**src/rtl/sdft_bin_sequencer_pkg.sv**
```systemverilog
// -----------------------------------------------------------------------------
// sdft_bin_sequencer_pkg
// Shared definitions for the sliding-DFT bin scheduler and its neighbours
// (MAC, bin RAM): sequencer state encoding and default geometry.
// No ports (package).
// -----------------------------------------------------------------------------
package sdft_bin_sequencer_pkg;

    // Sequencer phases: IDLE waits for a sample, RUN issues one bin address
    // per cycle, DRAIN waits for the MAC pipeline to finish write-back.
    typedef enum logic [1:0] {
        ST_IDLE  = 2'd0,
        ST_RUN   = 2'd1,
        ST_DRAIN = 2'd2
    } seq_state_t;

    localparam int DEF_ADDR_WIDTH  = 7;  // N = 128 bins
    localparam int DEF_DATA_WIDTH  = 8;
    localparam int DEF_MAC_LATENCY = 2;

endpackage

```
**src/rtl/sdft_pipe_delay.sv**
```systemverilog
// -----------------------------------------------------------------------------
// sdft_pipe_delay
// Shift register carrying {valid, index} through `depth` stages. Stage 0 is
// the cycle after issue (ROM/RAM data registered -> MAC inputs valid); the
// last stage is when the MAC result is ready for write-back.
// Ports:
//   clk, reset    clock, synchronous active-high clear of all stages
//   in_valid      an address is being issued this cycle
//   in_idx        the issued bin index
//   head_valid    stage 0 valid (drives mac_valid)
//   tail_valid    last stage valid (drives bin_wr_en)
//   tail_idx      last stage index (drives bin_wr_addr)
//   inflight      any stage except the last is still valid
// -----------------------------------------------------------------------------
module sdft_pipe_delay #(
    parameter int depth     = 3,
    parameter int idx_width = 7
) (
    input  logic                 clk,
    input  logic                 reset,
    input  logic                 in_valid,
    input  logic [idx_width-1:0] in_idx,
    output logic                 head_valid,
    output logic                 tail_valid,
    output logic [idx_width-1:0] tail_idx,
    output logic                 inflight
);

    logic [depth-1:0]                vld;
    logic [depth-1:0][idx_width-1:0] idx;

    // Invalid slots carry index 0 so bin_wr_addr reads 0 when nothing is written.
    always_ff @(posedge clk) begin
        if (reset) begin
            vld <= '0;
            idx <= '0;
        end else begin
            vld <= {vld[depth-2:0], in_valid};
            idx <= {idx[depth-2:0], (in_valid ? in_idx : {idx_width{1'b0}})};
        end
    end

    assign head_valid = vld[0];
    assign tail_valid = vld[depth-1];
    assign tail_idx   = idx[depth-1];
    assign inflight   = |vld[depth-2:0];

endmodule

```
**src/rtl/sdft_bin_sequencer.sv**
```systemverilog
// -----------------------------------------------------------------------------
// sdft_bin_sequencer
// Per-sample scheduler for the sliding-DFT core. On an accepted sample it
// latches delta = sample_in - oldest_in, then walks bins 0..N-1 one per cycle,
// driving twiddle-ROM / bin-RAM read addresses, flagging the MAC when the
// registered ROM/RAM data is valid and issuing bin-RAM write-back after the
// MAC pipeline.
//
// Handshake: sample_valid is a one-cycle strobe with no ready. It is accepted
// only when busy is low (this includes the done cycle); a strobe while busy is
// dropped and sets the sticky overrun flag.
//
// Optional build macro SDFT_OVERRUN_CNT_EN adds overrun_cnt, a saturating
// 16-bit count of dropped samples.
//
// Ports:
//   clk, reset     clock, synchronous active-high reset
//   sample_valid   new-sample strobe
//   sample_in      new sample (signed)
//   oldest_in      sample leaving the window (signed)
//   busy           sequence in progress
//   done           one-cycle pulse after the last write-back
//   overrun        sticky: sample dropped while busy
//   delta          latched sample_in - oldest_in (data_width+1 bits)
//   twid_addr      twiddle ROM address
//   bin_rd_addr    bin RAM read address (same as twid_addr)
//   mac_valid      MAC inputs valid
//   bin_wr_en      bin RAM write enable
//   bin_wr_addr    bin RAM write address
//   overrun_cnt    dropped-sample count (SDFT_OVERRUN_CNT_EN only)
//   dbg_state      current sequencer state (seq_state_t encoding)
// -----------------------------------------------------------------------------
module sdft_bin_sequencer
    import sdft_bin_sequencer_pkg::*;
#(
    parameter int addr_width  = DEF_ADDR_WIDTH,
    parameter int data_width  = DEF_DATA_WIDTH,
    parameter int MAC_LATENCY = DEF_MAC_LATENCY
) (
    input  logic                  clk,
    input  logic                  reset,
    input  logic                  sample_valid,
    input  logic [data_width-1:0] sample_in,
    input  logic [data_width-1:0] oldest_in,
    output logic                  busy,
    output logic                  done,
    output logic                  overrun,
    output logic [data_width:0]   delta,
    output logic [addr_width-1:0] twid_addr,
    output logic [addr_width-1:0] bin_rd_addr,
    output logic                  mac_valid,
    output logic                  bin_wr_en,
    output logic [addr_width-1:0] bin_wr_addr,
`ifdef SDFT_OVERRUN_CNT_EN
    output logic [15:0]           overrun_cnt,
`endif
    output logic [1:0]            dbg_state
);

    seq_state_t state;
    logic       pipe_inflight;
    logic       issue;

    // An address is issued on every RUN cycle; twid_addr is the index.
    assign issue       = (state == ST_RUN);
    assign bin_rd_addr = twid_addr;
    assign dbg_state   = state;

    sdft_pipe_delay #(
        .depth     (MAC_LATENCY + 1),
        .idx_width (addr_width)
    ) u_pipe (
        .clk        (clk),
        .reset      (reset),
        .in_valid   (issue),
        .in_idx     (twid_addr),
        .head_valid (mac_valid),
        .tail_valid (bin_wr_en),
        .tail_idx   (bin_wr_addr),
        .inflight   (pipe_inflight)
    );

    always_ff @(posedge clk) begin
        if (reset) begin
            state     <= ST_IDLE;
            twid_addr <= '0;
            delta     <= '0;
            busy      <= 1'b0;
            done      <= 1'b0;
            overrun   <= 1'b0;
        end else begin
            done <= 1'b0;
            if (sample_valid && busy) begin
                overrun <= 1'b1;
            end
            case (state)
                ST_IDLE: begin
                    if (sample_valid) begin
                        // Sign-extend both operands one bit: the difference always fits.
                        delta     <= {sample_in[data_width-1], sample_in}
                                   - {oldest_in[data_width-1], oldest_in};
                        twid_addr <= '0;
                        busy      <= 1'b1;
                        state     <= ST_RUN;
                    end
                end
                ST_RUN: begin
                    if (twid_addr == '1) begin
                        state <= ST_DRAIN;
                    end else begin
                        twid_addr <= twid_addr + 1'b1;
                    end
                end
                ST_DRAIN: begin
                    // Leave when only the final write-back remains: it happens this
                    // cycle, so busy drops and done pulses right after it.
                    if (!pipe_inflight) begin
                        state     <= ST_IDLE;
                        twid_addr <= '0;
                        busy      <= 1'b0;
                        done      <= 1'b1;
                    end
                end
                default: begin
                    state <= ST_IDLE;
                end
            endcase
        end
    end

`ifdef SDFT_OVERRUN_CNT_EN
    always_ff @(posedge clk) begin
        if (reset) begin
            overrun_cnt <= '0;
        end else if (sample_valid && busy && (overrun_cnt != 16'hFFFF)) begin
            overrun_cnt <= overrun_cnt + 16'd1;
        end
    end
`endif

endmodule

```
**config.mk**
```make
export PLATFORM = ihp-sg13g2
export DESIGN_NAME = sdft_bin_sequencer
export DESIGN_NICKNAME = d
export VERILOG_FILES = /design/src/rtl/sdft_bin_sequencer_pkg.sv /design/src/rtl/sdft_pipe_delay.sv /design/src/rtl/sdft_bin_sequencer.sv
export SDC_FILE = /design/constraint.sdc
export NUM_CORES = 1
export LEC_CHECK = 0
export BUFFER_PORTS_ARGS = -buffer_cell sg13g2_buf_2
export CELL_PAD_IN_SITES_DETAIL_PLACEMENT = 1
export CELL_PAD_IN_SITES_GLOBAL_PLACEMENT = 2
export CORE_ASPECT_RATIO = 0.5
export CORE_UTILIZATION = 35
export CTS_CLUSTER_SIZE = 8
export DETAILED_ROUTE_END_ITERATION = 10
export PLACE_DENSITY = 0.88
export SLEW_MARGIN = 40
export SYNTH_ARGS = -nofsm -noshare
export SYNTH_HDL_FRONTEND = slang
export SYNTH_SLANG_ARGS = --single-unit
```
**constraint.sdc**
```tcl
create_clock -name clk -period 1.65 [get_ports clk]
set_clock_uncertainty 0.15 [all_clocks]
set_input_delay 0.33 -clock clk [delete_from_list [all_inputs] [get_ports clk]]
set_output_delay 0.33 -clock clk [all_outputs]
set_load 0.02 [all_outputs]
```
After elaboration in Yosys (flattened, before gate mapping)
Index checks and enable logic that the tools add are counted.
Widths: inputs -> output; s select.
{ "op_classes": {"reduce_logical": 11, "addsub": 2, "bitwise": 2, "n_eq_ne": 7, "muxes": 12} }
{ "ops": {"columns": ["operator", "count"], "rows": [
  ["$mux 7", 3],
  ["$pmux 7 s3", 1],
  ["$sub 8x8->9", 1],
  ["$ne 2x2->1 const B", 4],
  ["$add 7x1->7 const B", 1],
  ["$eq 7x7->1 const B", 1],
  ["$mux 2", 3],
  ["$pmux 2 s3", 1],
  ["$reduce_and 3->1", 2],
  ["$reduce_or 2->1", 3],
  ["$reduce_and 4->1", 1],
  ["$mux 1", 3],
  ["$reduce_bool 3->1", 1],
  ["$eq 2x1->1 const B", 1],
  ["$eq 2x2->1 const B", 1],
  ["$logic_not 2->1", 1],
  ["$not 1->1", 2],
  ["$pmux 1 s2", 1],
  ["$reduce_and 2->1", 1],
  ["$reduce_bool 2->1", 1],
  ["$logic_and 1x1->1", 1]
]} }
{ "word_totals": {"output_inout_bits": 37, "wordCells": 44, "regBits": 45, "in_bits": 19} }

Depth between registers and ports, before layout
Gate-level depths: netlist of run 1.
{ "logic_depth": {"depth_word": 3, "ltp_mapped": 7, "depth_no_buf": 6} }

Hierarchy
Synthesis of run 1 repeated with hierarchy kept, for this count alone.
{ "unflattened": {"cells_unflattened": 234, "area_unflattened_um2": 3933.5} }
{ "modules_own_cells": {"columns": ["mod", "seq_area_each_um2", "instances", "area_each_um2", "cells_per_inst"], "rows": [
  ["sdft_bin_sequencer", 1028.8, 1, 2436.6, 175],
  ["sdft_pipe_delay", 1175.7, 1, 1496.9, 59]
]} }

Worst setup path after synthesis of run 1
OpenSTA, ideal clock, no wires.
{ "synth_path": {"kind": "input to register", "from": "in sample_in[2]", "to": "reg delta[7]", "path_slack_ps": 346, "path_buffers": 0, "required_ps": 1373, "setup_time_ps": 127, "path_stages": 6, "arrival_ps": 1027, "path_cell_list": "nor2b_2 > a221oi_1 > a22oi_1 > o21ai_1 > a21o_1 > nand3_1"} }
{ "synth_via": {"elab_chain_len": 1} }
{ "synth_lines": {"columns": ["item", "line_no", "text"], "rows": [
  ["start: declaration", "sdft_bin_sequencer.sv:43", "input logic [data_width-1:0] sample_in,"],
  ["$sub 8x8->9", "sdft_bin_sequencer.sv:101", "- {oldest_in[data_width-1], oldest_in};"],
  ["end signal: assignment", "sdft_bin_sequencer.sv:100", "delta <= {sample_in[data_width-1], sample_in}"],
  ["end: declaration", "sdft_bin_sequencer.sv:48", "output logic [data_width:0] delta,"]
]} }
No other way between the ends.
A chain may end at the register's enable or synchronous reset.

Worst setup path in the final report of run 1
{ "layout_path": {"from": "in oldest_in[1]", "to": "reg delta[7]"} }
{ "layout_via": {"elab_chain_len": 1} }
{ "layout_lines": {"columns": ["item", "line_no", "text"], "rows": [
  ["start: declaration", "sdft_bin_sequencer.sv:44", "input logic [data_width-1:0] oldest_in,"],
  ["$sub 8x8->9", "sdft_bin_sequencer.sv:101", null]
]} }
No other way between the ends.

==> metrics.txt, run 1 <==
status complete, no violations; Final TNS setup 0 ns; Leak Pwr 353 nW; post-cts sizing count 0; slowest CP cell a22oi_1; initial antenna violation count 0; Fin Hold WS 0.106 ns; fill cell count 742; row cnt 19; cell family with most CP delay compound AO/OA/AOI/OAI gates; worst-skew pair later-pin latency 0.17 ns; clk slew on worst S/H paths 0.03 ns; DR DRC count 0; chip height 109 µm; Pins Over Slew Limit 0; nets 344; Worst slew margin 89.2%; CTS tree done; cells along the critical path buf_2, inv_1, a221oi_1, a22oi_1, o21ai_1, a21o_1, nand3_1; Worst VDD drop 9.13 mV; Via density 5.10; # port buffers 55; sequential share of the synthesized area 57.6%; DRT Wirelength 6710 µm; CP max FO 6; largest net degree at the start of global routing 9; core area 0.0106 mm²; router iterations before antenna repair 4; Hold Path Class reg -> reg; Multi-input gate area 0.00142 mm²; gpl congestion 0.529; drt first-iter violations 75; max cap viols 0; vias 1663; min Tclk post-route 1.36 ns; share of layout cells above drive strength 1 20.9%; clk root buf buf_8; Yosys warnings 1; Cell Pwr Density 495 mW/mm²; Finished Cell Area 0.00480 mm²; max frequency 738 MHz; vias in the first global route 1785; ant diodes 0; DP Area 0.00457 mm²; register area 0.00220 mm²; CTS Buffer Depth 2; Initial Util 36.2%; Critical Path Max Stage Delay 0.22 ns; Hold-fix buffers, CTS 0; unrepaired setup endpoints after global routing no; Synth Register Bits 45; wire length on Metal4 106 µm; dpl hpwl 5450 µm; Tcrit/Tclk final 82.1%; Die Width 183 µm; H-tree depth 3; max-fanout violation count 0; worst slew pin tran 0.270 ns; post-CTS setup buffers 0; Metal3 routed WL 2720 µm; GRT Overall Usage 4.80%; ANT nets after route 0; Ports 56; crit path launch type input port; critical path required time 1.55 ns; post-synthesis instance total 225; Crit path buffers/inverters 2; GRT overflow 0; Finish-stage setup viols 0; CTS Buf Count 9; Cell Area, Synth 0.00383 mm²; post-synth cell types 28; Finished Core Util 45.4%; clk sinks 45; n_taps 0; wire per inst 20.6 µm; Routed Metal2 length 3880 µm; Hold Fails Final Rpt 0; Setup crit end kind flip-flop; first-pass GRT wire length 11000 µm; endpoint arrival time on the critical path 1.25 ns; synthesized area per cell 17.0 µm²; die area 0.0199 mm²; Layout area overhead 25.5%; critical path type in -> reg
[power breakdown]
part           internal (mW)  total (mW)  switching [mW]
Sequential              1.51        1.52          0.0107
Combinational         0.0713       0.187           0.116
Clock                  0.406       0.666           0.260
[final cells by class]
| class | instances | share of cell area (%) |
|---|---|---|
| clock buffer | 9 | 4.42 |
| clock inverter | 3 | 0.340 |
| inverter | 11 | 1.25 |
| multi-input combinational | 149 | 29.5 |
| sequential | 45 | 45.9 |
| tie | 45 | 6.80 |
| timing repair buffer | 64 | 11.8 |
[cells in the mapped netlist]
master    instances  share of area, %
or2_1             1              0.24
a21oi_2           1              0.38
nor3_1            6               1.4
a21oi_1          18               4.3
a22oi_1           3              0.85
nand2_1          15               2.8
buf_2             1              0.24
nand2b_1          6               1.4
nor2b_1          18               4.3
a21o_1            2              0.66
mux2_1            1              0.47
nor2b_2           1              0.33
and4_1            1              0.38
nand3b_1          2              0.66
nand3_1           8               1.9
nor2_1           19               3.6
inv_1            11               1.6
xnor2_1           6               2.3
a221oi_1          2              0.76
buf_1            18               3.4
tiehi             1              0.19
dfrbpq_1         45                58
nand2b_2          1              0.38
xor2_1            4               1.5
or3_1             2              0.66
o21ai_1          17               4.0
and2_1           13               3.1
nor4_1            2              0.57
[cell usage in the layout, fill, tap and decap left out, drive strengths merged]
cell type / n
nor4: 2
a221oi: 2
o21ai: 17
dfrbpq: 45
inv: 14
tiehi: 45
nand3b: 2
buf: 73
nor3: 6
xnor2: 6
and2: 13
nor2b: 19
or2: 1
a21oi: 19
or3: 2
nor2: 19
a22oi: 3
nand2: 15
nand3: 8
and4: 1
nand2b: 7
mux2: 1
a21o: 2
xor2: 4
[stage by stage]
stage          power, mW  worst slack (ns)  std cells
4_1_cts             2.40             0.290        326
3_5_place_dp        1.73             0.120        314
6_report            2.38             0.295        326
5_1_grt             2.47             0.147        326
3_3_place_gp        1.72             0.189        314
2_1_floorplan       1.65             0.346        269
[worst paths after layout]
check	slack, ns	depth (start not counted)	endpoint	from
hold reg to reg	0.11	1	u_pipe.idx[7]$_SDFF_PP0_	u_pipe.idx[0]$_SDFF_PP0_
setup / recovery	0.29	7	delta[7]$_SDFFE_PP0P_	oldest_in[1]
setup reg to reg	0.29	6	bin_rd_addr[4]$_SDFFE_PP0P_	bin_rd_addr[2]$_SDFFE_PP0P_
hold / removal	0.11	1	u_pipe.idx[7]$_SDFF_PP0_	u_pipe.idx[0]$_SDFF_PP0_
[sequential cells by signal, summed over array words and instances (netlist names)]
name,flops
bin_rd_addr,7
busy,1
dbg_state,2
delta,9
done,1
overrun,1
u_pipe.idx,14
u_pipe.tail_idx,7
u_pipe.vld,3
[cells by family (layout without fill, tap and decap cells)]
family                    Yosys count  after routing  share of synthesized area (%)
and+or+nand+nor                    95             95                           21.8
DFF                                45             45                           57.6
AOI/OAI and AO/OA                  43             43                           11.0
buffers and inverters              30             87                           5.22
xor gates and xnor gates           10             10                           3.79
other                               1             45                          0.190
muxes                               1              1                          0.474
[per-layer routing]
layer   up-vias  global-route usage (%)  part of all wire, %
Metal5        -                       0                    0
Metal4        0                  0.0679                  1.6
Metal3       24                    7.10                   41
Metal2      713                    12.7                   58
Metal1      926                       -                    -
Power figures use the tool's default switching activity.
==> run 2: changes to the inputs <==
- clock period: 1.65 -> 1.3 ns (I/O delays scaled with it)
==> run 2 against run 1 <==
Combinational power increased by 35%. Sequential share of layout area is 1.7 points lower. Hold slack improved by 0.00063 ns. Critical path type is now reg -> reg.
==> metrics.txt, run 2 (synthesized netlist as in run 1, its figures left out) <==
clk slew on worst S/H paths 0.03 ns (about the same); most frequent cells in the layout buf_2 (57), dfrbpq_1 (45), tiehi (45) (was buf_2 (56), dfrbpq_1 (45), tiehi (45)); ant diodes 0 (unchanged); Flop pwr share 63.6% (was 64.1%); top flop regs u_pipe.idx: 14 flops, delta: 9 flops (unchanged); DRT Wirelength 7030 µm (was 6710 µm); first-pass GRT wire length 11500 µm (was 11000 µm); Place WS -0.0735 ns (was 0.120 ns); CTS Buf Count 9 (unchanged); wire length on Metal4 123 µm (was 106 µm); critical path type reg -> reg (was in -> reg); ANT nets after route 0 (unchanged); DR DRC count 0 (unchanged); P_int 2.54 mW (was 1.99 mW); max cap viols 0 (unchanged); commonest non-fill, non-tap cell in the layout buf_2 (unchanged); Ports 56 (unchanged); crit path launch type flip-flop (was input port); H-tree depth 3 (unchanged); Sw Ratio 16.6% (was 16.3%); Hold-fix buffers, CTS 0 (unchanged); worst-skew pair later-pin latency 0.17 ns (about the same); unrepaired setup endpoints after global routing yes (was no); Fin Hold WS 0.106 ns (about the same); status complete, no violations (unchanged); largest net degree at the start of global routing 9 (unchanged); CP max FO 6 (unchanged); drt first-iter violations 103 (was 75); GRT Overall Usage 4.94% (was 4.80%); final worst slack 0.0389 ns (was 0.295 ns); max layer used Metal4 (unchanged); gpl congestion 0.531 (was 0.529); reg2reg path depth 6 (unchanged); total power 3.04 mW (was 2.38 mW); wire per inst 20.2 µm (was 20.6 µm); Worst VDD drop 4.26 mV (was 9.13 mV); max frequency 793 MHz; clk root buf buf_8 (unchanged); Die Width 183 µm (unchanged); Reg-to-Reg Start bin_rd_addr[0]$_SDFFE_PP0P_ (was bin_rd_addr[2]$_SDFFE_PP0P_); cells along the critical path and4_1, and2_1, nand3_1, a21oi_2, a22oi_1, nor2_1 (was buf_2, inv_1, a221oi_1, a22oi_1, o21ai_1, a21o_1, nand3_1); Clock power frac 28.1% (was 28.0%); Worst slew margin 88.3% (was 89.2%); dpl hpwl 5660 µm (was 5450 µm); slowest CP cell and4_1 (was a22oi_1); Finished Core Util 47.1% (was 45.4%); nets 367 (was 344); chip height 109 µm (unchanged); core area 0.0106 mm² (unchanged); share of layout cells above drive strength 1 20.6% (was 20.9%); vias 1715 (was 1663); critical path endpoint bin_rd_addr[2]$_SDFFE_PP0P_ (was delta[7]$_SDFFE_PP0P_); Leak Pwr 335 nW (was 353 nW); critical path required time 1.20 ns (was 1.55 ns); Hold Fails Final Rpt 0 (unchanged); CTS tree done (unchanged); Cell Pwr Density 610 mW/mm² (was 495 mW/mm²); Hold Path Class reg -> reg (unchanged); min Tclk post-route 1.26 ns; Setup crit end kind flip-flop (unchanged); CP startpoint bin_rd_addr[0]$_SDFFE_PP0P_ (was oldest_in[1]); vias in the first global route 1828 (was 1785); Tcrit/Tclk final 97.0%; Comb power frac 8.3% (was 7.9%); Via density 4.91 (was 5.10); GRT overflow 0 (unchanged); endpoint arrival time on the critical path 1.16 ns (was 1.25 ns); CTS Buffer Depth 2 (unchanged); worst hold stages 1 (unchanged); Worst R2R End bin_rd_addr[2]$_SDFFE_PP0P_ (was bin_rd_addr[4]$_SDFFE_PP0P_); FF-to-FF setup slack 0.04 ns (was 0.29 ns); Routed Metal2 length 4150 µm (was 3880 µm); Layout area overhead 30.3% (was 25.5%); Net Switching 0.505 mW (was 0.386 mW); Initial Util 36.2% (unchanged); max FFs per register 14 (unchanged); Finish-stage setup viols 0 (unchanged); row cnt 19 (unchanged); n_taps 0 (unchanged); clk sinks 45 (unchanged); largest reg by FF count u_pipe.idx (unchanged); Metal3 routed WL 2760 µm (was 2720 µm); Pins Over Slew Limit 0 (unchanged); Critical Path Max Stage Delay 0.19 ns (was 0.22 ns); router iterations before antenna repair 4 (unchanged); # port buffers 55 (unchanged); die area 0.0199 mm² (unchanged); initial antenna violation count 0 (unchanged); worst slew pin tran 0.294 ns (was 0.270 ns); max-fanout violation count 0 (unchanged)
==> run 2: through the flow <==
stage | area (µm²) | TNS [ns] | cells
final | 4980 | 0 | 349
after global routing | 4980 | -0.321 | 349
after CTS | 4950 | 0 | 346
after detailed placement | 4720 | -0.235 | 334
after global placement | 4720 | -0.0228 | 334
after floorplan | 4150 | 0 | 269
==> run 2: critical path, delay by kind of cell (launching register included) <==
family	cells	cell delay, ns
AOI/OAI and AO/OA	2	0.29
DFF	1	0.18
and+or+nand+nor	4	0.52
==> run 2: worst min path at each step <==
stage	from	to
floorplan	u_pipe.idx[3]$_SDFF_PP0_	u_pipe.idx[10]$_SDFF_PP0_
global placement	u_pipe.idx[6]$_SDFF_PP0_	u_pipe.idx[13]$_SDFF_PP0_
detailed placement	u_pipe.idx[9]$_SDFF_PP0_	u_pipe.tail_idx[2]$_SDFF_PP0_
CTS	u_pipe.idx[9]$_SDFF_PP0_	u_pipe.tail_idx[2]$_SDFF_PP0_
global route	u_pipe.idx[0]$_SDFF_PP0_	u_pipe.idx[7]$_SDFF_PP0_
finish	u_pipe.idx[9]$_SDFF_PP0_	u_pipe.tail_idx[2]$_SDFF_PP0_
==> run 2: layout make-up <==
| cell class | instances | area (µm²) |
|---|---|---|
| fill | 768 | 5600 |
| clock inverter | 3 | 16.3 |
| inverter | 11 | 59.9 |
| multi-input combinational | 149 | 1430 |
| tie | 45 | 327 |
| timing repair buffer | 87 | 735 |
| sequential | 45 | 2200 |
| clock buffer | 9 | 212 |
==> run 2: timing repair <==
item	4_1_cts	5_1_grt
endpoints found under the setup margin	0	7
setup buffers	0	3
resized for setup	0	3
==> run 2: layer usage <==
metal | global-route usage, % | vias to the layer above
Metal1 | - | 978
Metal2 | 13.5 | 713
Metal3 | 6.91 | 24
Metal4 | 0.136 | 0
Metal5 | 0 | -
==> run 2: power by group through the flow <==
stage,clock (mW),sequential (mW),combinational (mW)
3_3_place_gp,0,1.95,0.245
2_1_floorplan,0,1.97,0.126
4_1_cts,0.893,1.93,0.254
6_report,0.855,1.93,0.253
5_1_grt,0.950,1.93,0.285
3_5_place_dp,0,1.95,0.253
==> run 3: changes to the inputs <==
==> constraint.sdc (replaced) <==
create_clock -name clk -period 1.3 [get_ports clk]
set_clock_uncertainty 0.15 [all_clocks]
set_input_delay 0.195 -clock clk [delete_from_list [all_inputs] [get_ports clk]]
set_output_delay 0.195 -clock clk [all_outputs]
set_load 0.02 [all_outputs]
==> run 3 against run 2 <==
Sequential share of layout area grew 0.62 points. Flip-flop and latch count unchanged. Largest power group unchanged. Critical path depth rose by 1. Register-to-register slack got worse by 0.02 ns. Combinational power down 3%. Highest routed layer is now Metal5. Sequential power barely moved.
==> metrics.txt, run 3 (synthesized netlist as in run 1, its figures left out) <==
chip height 109 µm (unchanged); CP max FO 3 (was 6); Non-Filler Instances 340 (was 349); # port buffers 55 (unchanged); Finished Core Util 46.4% (was 47.1%); Comb power frac 8.1% (was 8.3%); initial antenna violation count 0 (unchanged); GRT Overall Usage 5.17% (was 4.94%); clk slew on worst S/H paths 0.03 ns (about the same); Hold Fails Final Rpt 0 (unchanged); ANT nets after route 0 (unchanged); max frequency 782 MHz (was 793 MHz); CP startpoint bin_rd_addr[2]$_SDFFE_PP0P_ (was bin_rd_addr[0]$_SDFFE_PP0P_); Pins Over Slew Limit 0 (unchanged); min Tclk post-route 1.28 ns (was 1.26 ns); clk root buf buf_8 (unchanged); worst hold stages 2 (was 1); cell count after placement 325 (was 334); drt first-iter violations 69 (was 103); top flop regs u_pipe.idx: 14 flops, delta: 9 flops (unchanged); max FFs per register 14 (unchanged); critical path type reg -> reg (unchanged); Place WS -0.00480 ns (was -0.0735 ns); critical path required time 1.21 ns (was 1.20 ns); crit path launch type flip-flop (unchanged); critical path endpoint dbg_state[1]$_SDFFE_PP0P_ (was bin_rd_addr[2]$_SDFFE_PP0P_); Sw Ratio 16.5% (was 16.6%); final worst slack 0.0208 ns (was 0.0389 ns); Worst VDD drop 5.04 mV (was 4.26 mV); Reg-to-Reg Start bin_rd_addr[2]$_SDFFE_PP0P_ (was bin_rd_addr[0]$_SDFFE_PP0P_); Finish-stage setup viols 0 (unchanged); Hold-fix buffers, CTS 0 (unchanged); nets 358 (was 367); vias in the first global route 1836 (was 1828); first-pass GRT wire length 11600 µm (was 11500 µm); unrepaired setup endpoints after global routing yes (unchanged); Cell Pwr Density 617 mW/mm² (was 610 mW/mm²); share of layout cells above drive strength 1 20.9% (was 20.6%); Leak Pwr 341 nW (was 335 nW); Fin Hold WS 0.0399 ns (was 0.106 ns); CTS Buf Count 9 (unchanged); commonest non-fill, non-tap cell in the layout buf_2 (unchanged); fill cell count 769 (was 768); Die Width 183 µm (unchanged); CTS Buffer Depth 2 (unchanged); Setup crit end kind flip-flop (unchanged); reg2reg path depth 7 (was 6); largest reg by FF count u_pipe.idx (unchanged); largest net degree at the start of global routing 9 (unchanged); Hold Path Class in -> reg (was reg -> reg); most frequent cells in the layout buf_2 (56), dfrbpq_1 (45), tiehi (45) (was buf_2 (57), dfrbpq_1 (45), tiehi (45)); Layout area overhead 28.4% (was 30.3%); clk sinks 45 (unchanged); max cap viols 0 (unchanged); max-fanout violation count 0 (unchanged); Ports 56 (unchanged); Initial Util 36.2% (unchanged); worst-skew pair later-pin latency 0.17 ns (about the same); Worst slew margin 88.5% (was 88.3%); GRT overflow 0 (unchanged); die area 0.0199 mm² (unchanged); wire per inst 21.0 µm (was 20.2 µm); Clock power frac 28.1% (about the same); FF-to-FF setup slack 0.02 ns (was 0.04 ns); P_int 2.53 mW (was 2.54 mW); gpl congestion 0.531 (about the same); ant diodes 0 (unchanged); dpl hpwl 5620 µm (was 5660 µm); DR DRC count 0 (unchanged); CTS tree done (unchanged); Worst R2R End dbg_state[1]$_SDFFE_PP0P_ (was bin_rd_addr[2]$_SDFFE_PP0P_); Flop pwr share 63.8% (was 63.6%); endpoint arrival time on the critical path 1.19 ns (was 1.16 ns); row cnt 19 (unchanged); status complete, no violations (unchanged); vias 1686 (was 1715); n_taps 0 (unchanged); worst slew pin tran 0.288 ns (was 0.294 ns); Via density 4.96 (was 4.91); Tcrit/Tclk final 98.4% (was 97.0%); Net Switching 0.500 mW (was 0.505 mW); router iterations before antenna repair 4 (unchanged); core area 0.0106 mm² (unchanged); DRT Wirelength 7140 µm (was 7030 µm); H-tree depth 3 (unchanged)
==> run 3: final cells by class <==
class / count / area (µm²) / share of cell area, %
Sequential cell: 45 / 2200 / 44.9
Multi-Input combinational cell: 149 / 1430 / 29.1
Timing Repair Buffer: 78 / 668 / 13.6
Tie cell: 45 / 327 / 6.64
Clock buffer: 9 / 212 / 4.32
Inverter: 11 / 59.9 / 1.22
Clock inverter: 3 / 16.3 / 0.332
==> run 3: what timing repair did <==
| action | CTS | global route |
|---|---|---|
| setup buffers | 0 | 3 |
| resized for setup | 0 | 3 |
| setup endpoints to repair | 0 | 7 |
| endpoints found under the hold margin | 0 | 0 |
==> run 3: metal layers <==
layer / up-vias / wire (µm) / global-route usage, %
Metal3: 30 / 2760 / 7.60
Metal2: 702 / 4230 / 13.7
Metal1: 952 / - / -
Metal4: 2 / 140 / 0.158
Metal5: - / 4 / 0
==> run 3: how the worst min path moves through the flow <==
stage / start / end / slack (ns)
after floorplan: u_pipe.idx[3]$_SDFF_PP0_ / u_pipe.idx[10]$_SDFF_PP0_ / 0.1
after global placement: u_pipe.idx[6]$_SDFF_PP0_ / u_pipe.idx[13]$_SDFF_PP0_ / 0.1
after detailed placement: u_pipe.idx[12]$_SDFF_PP0_ / u_pipe.tail_idx[5]$_SDFF_PP0_ / 0.10
after CTS: reset / overrun$_SDFFE_PP0P_ / 0.03
after global routing: reset / overrun$_SDFFE_PP0P_ / 0.04
final: reset / overrun$_SDFFE_PP0P_ / 0.04
==> run 3: worst max-delay path: stages (launching register included) <==
cell      delay [ns]
dfrbpq_1        0.18
and4_1          0.19
and2_2          0.13
nand3_1         0.13
buf_1           0.11
nor2_1          0.08
a21o_1          0.12
and2_1          0.08
==> run 3: power groups by stage <==
stage / sequential, mW / clock, mW / combinational (mW)
global placement: 1.95 / 0 / 0.239
CTS: 1.93 / 0.880 / 0.247
finish: 1.93 / 0.851 / 0.246
global route: 1.94 / 0.945 / 0.278
floorplan: 1.97 / 0 / 0.126
detailed placement: 1.95 / 0 / 0.246
==> run 3: stage by stage <==
step	power, mW	instance area, µm²	setup TNS, ns
global placement	2.19	4650	0
finish	3.03	4920	0
CTS	3.06	4880	0
global route	3.16	4920	-0.250
floorplan	2.10	4150	0
detailed placement	2.20	4650	-0.00480
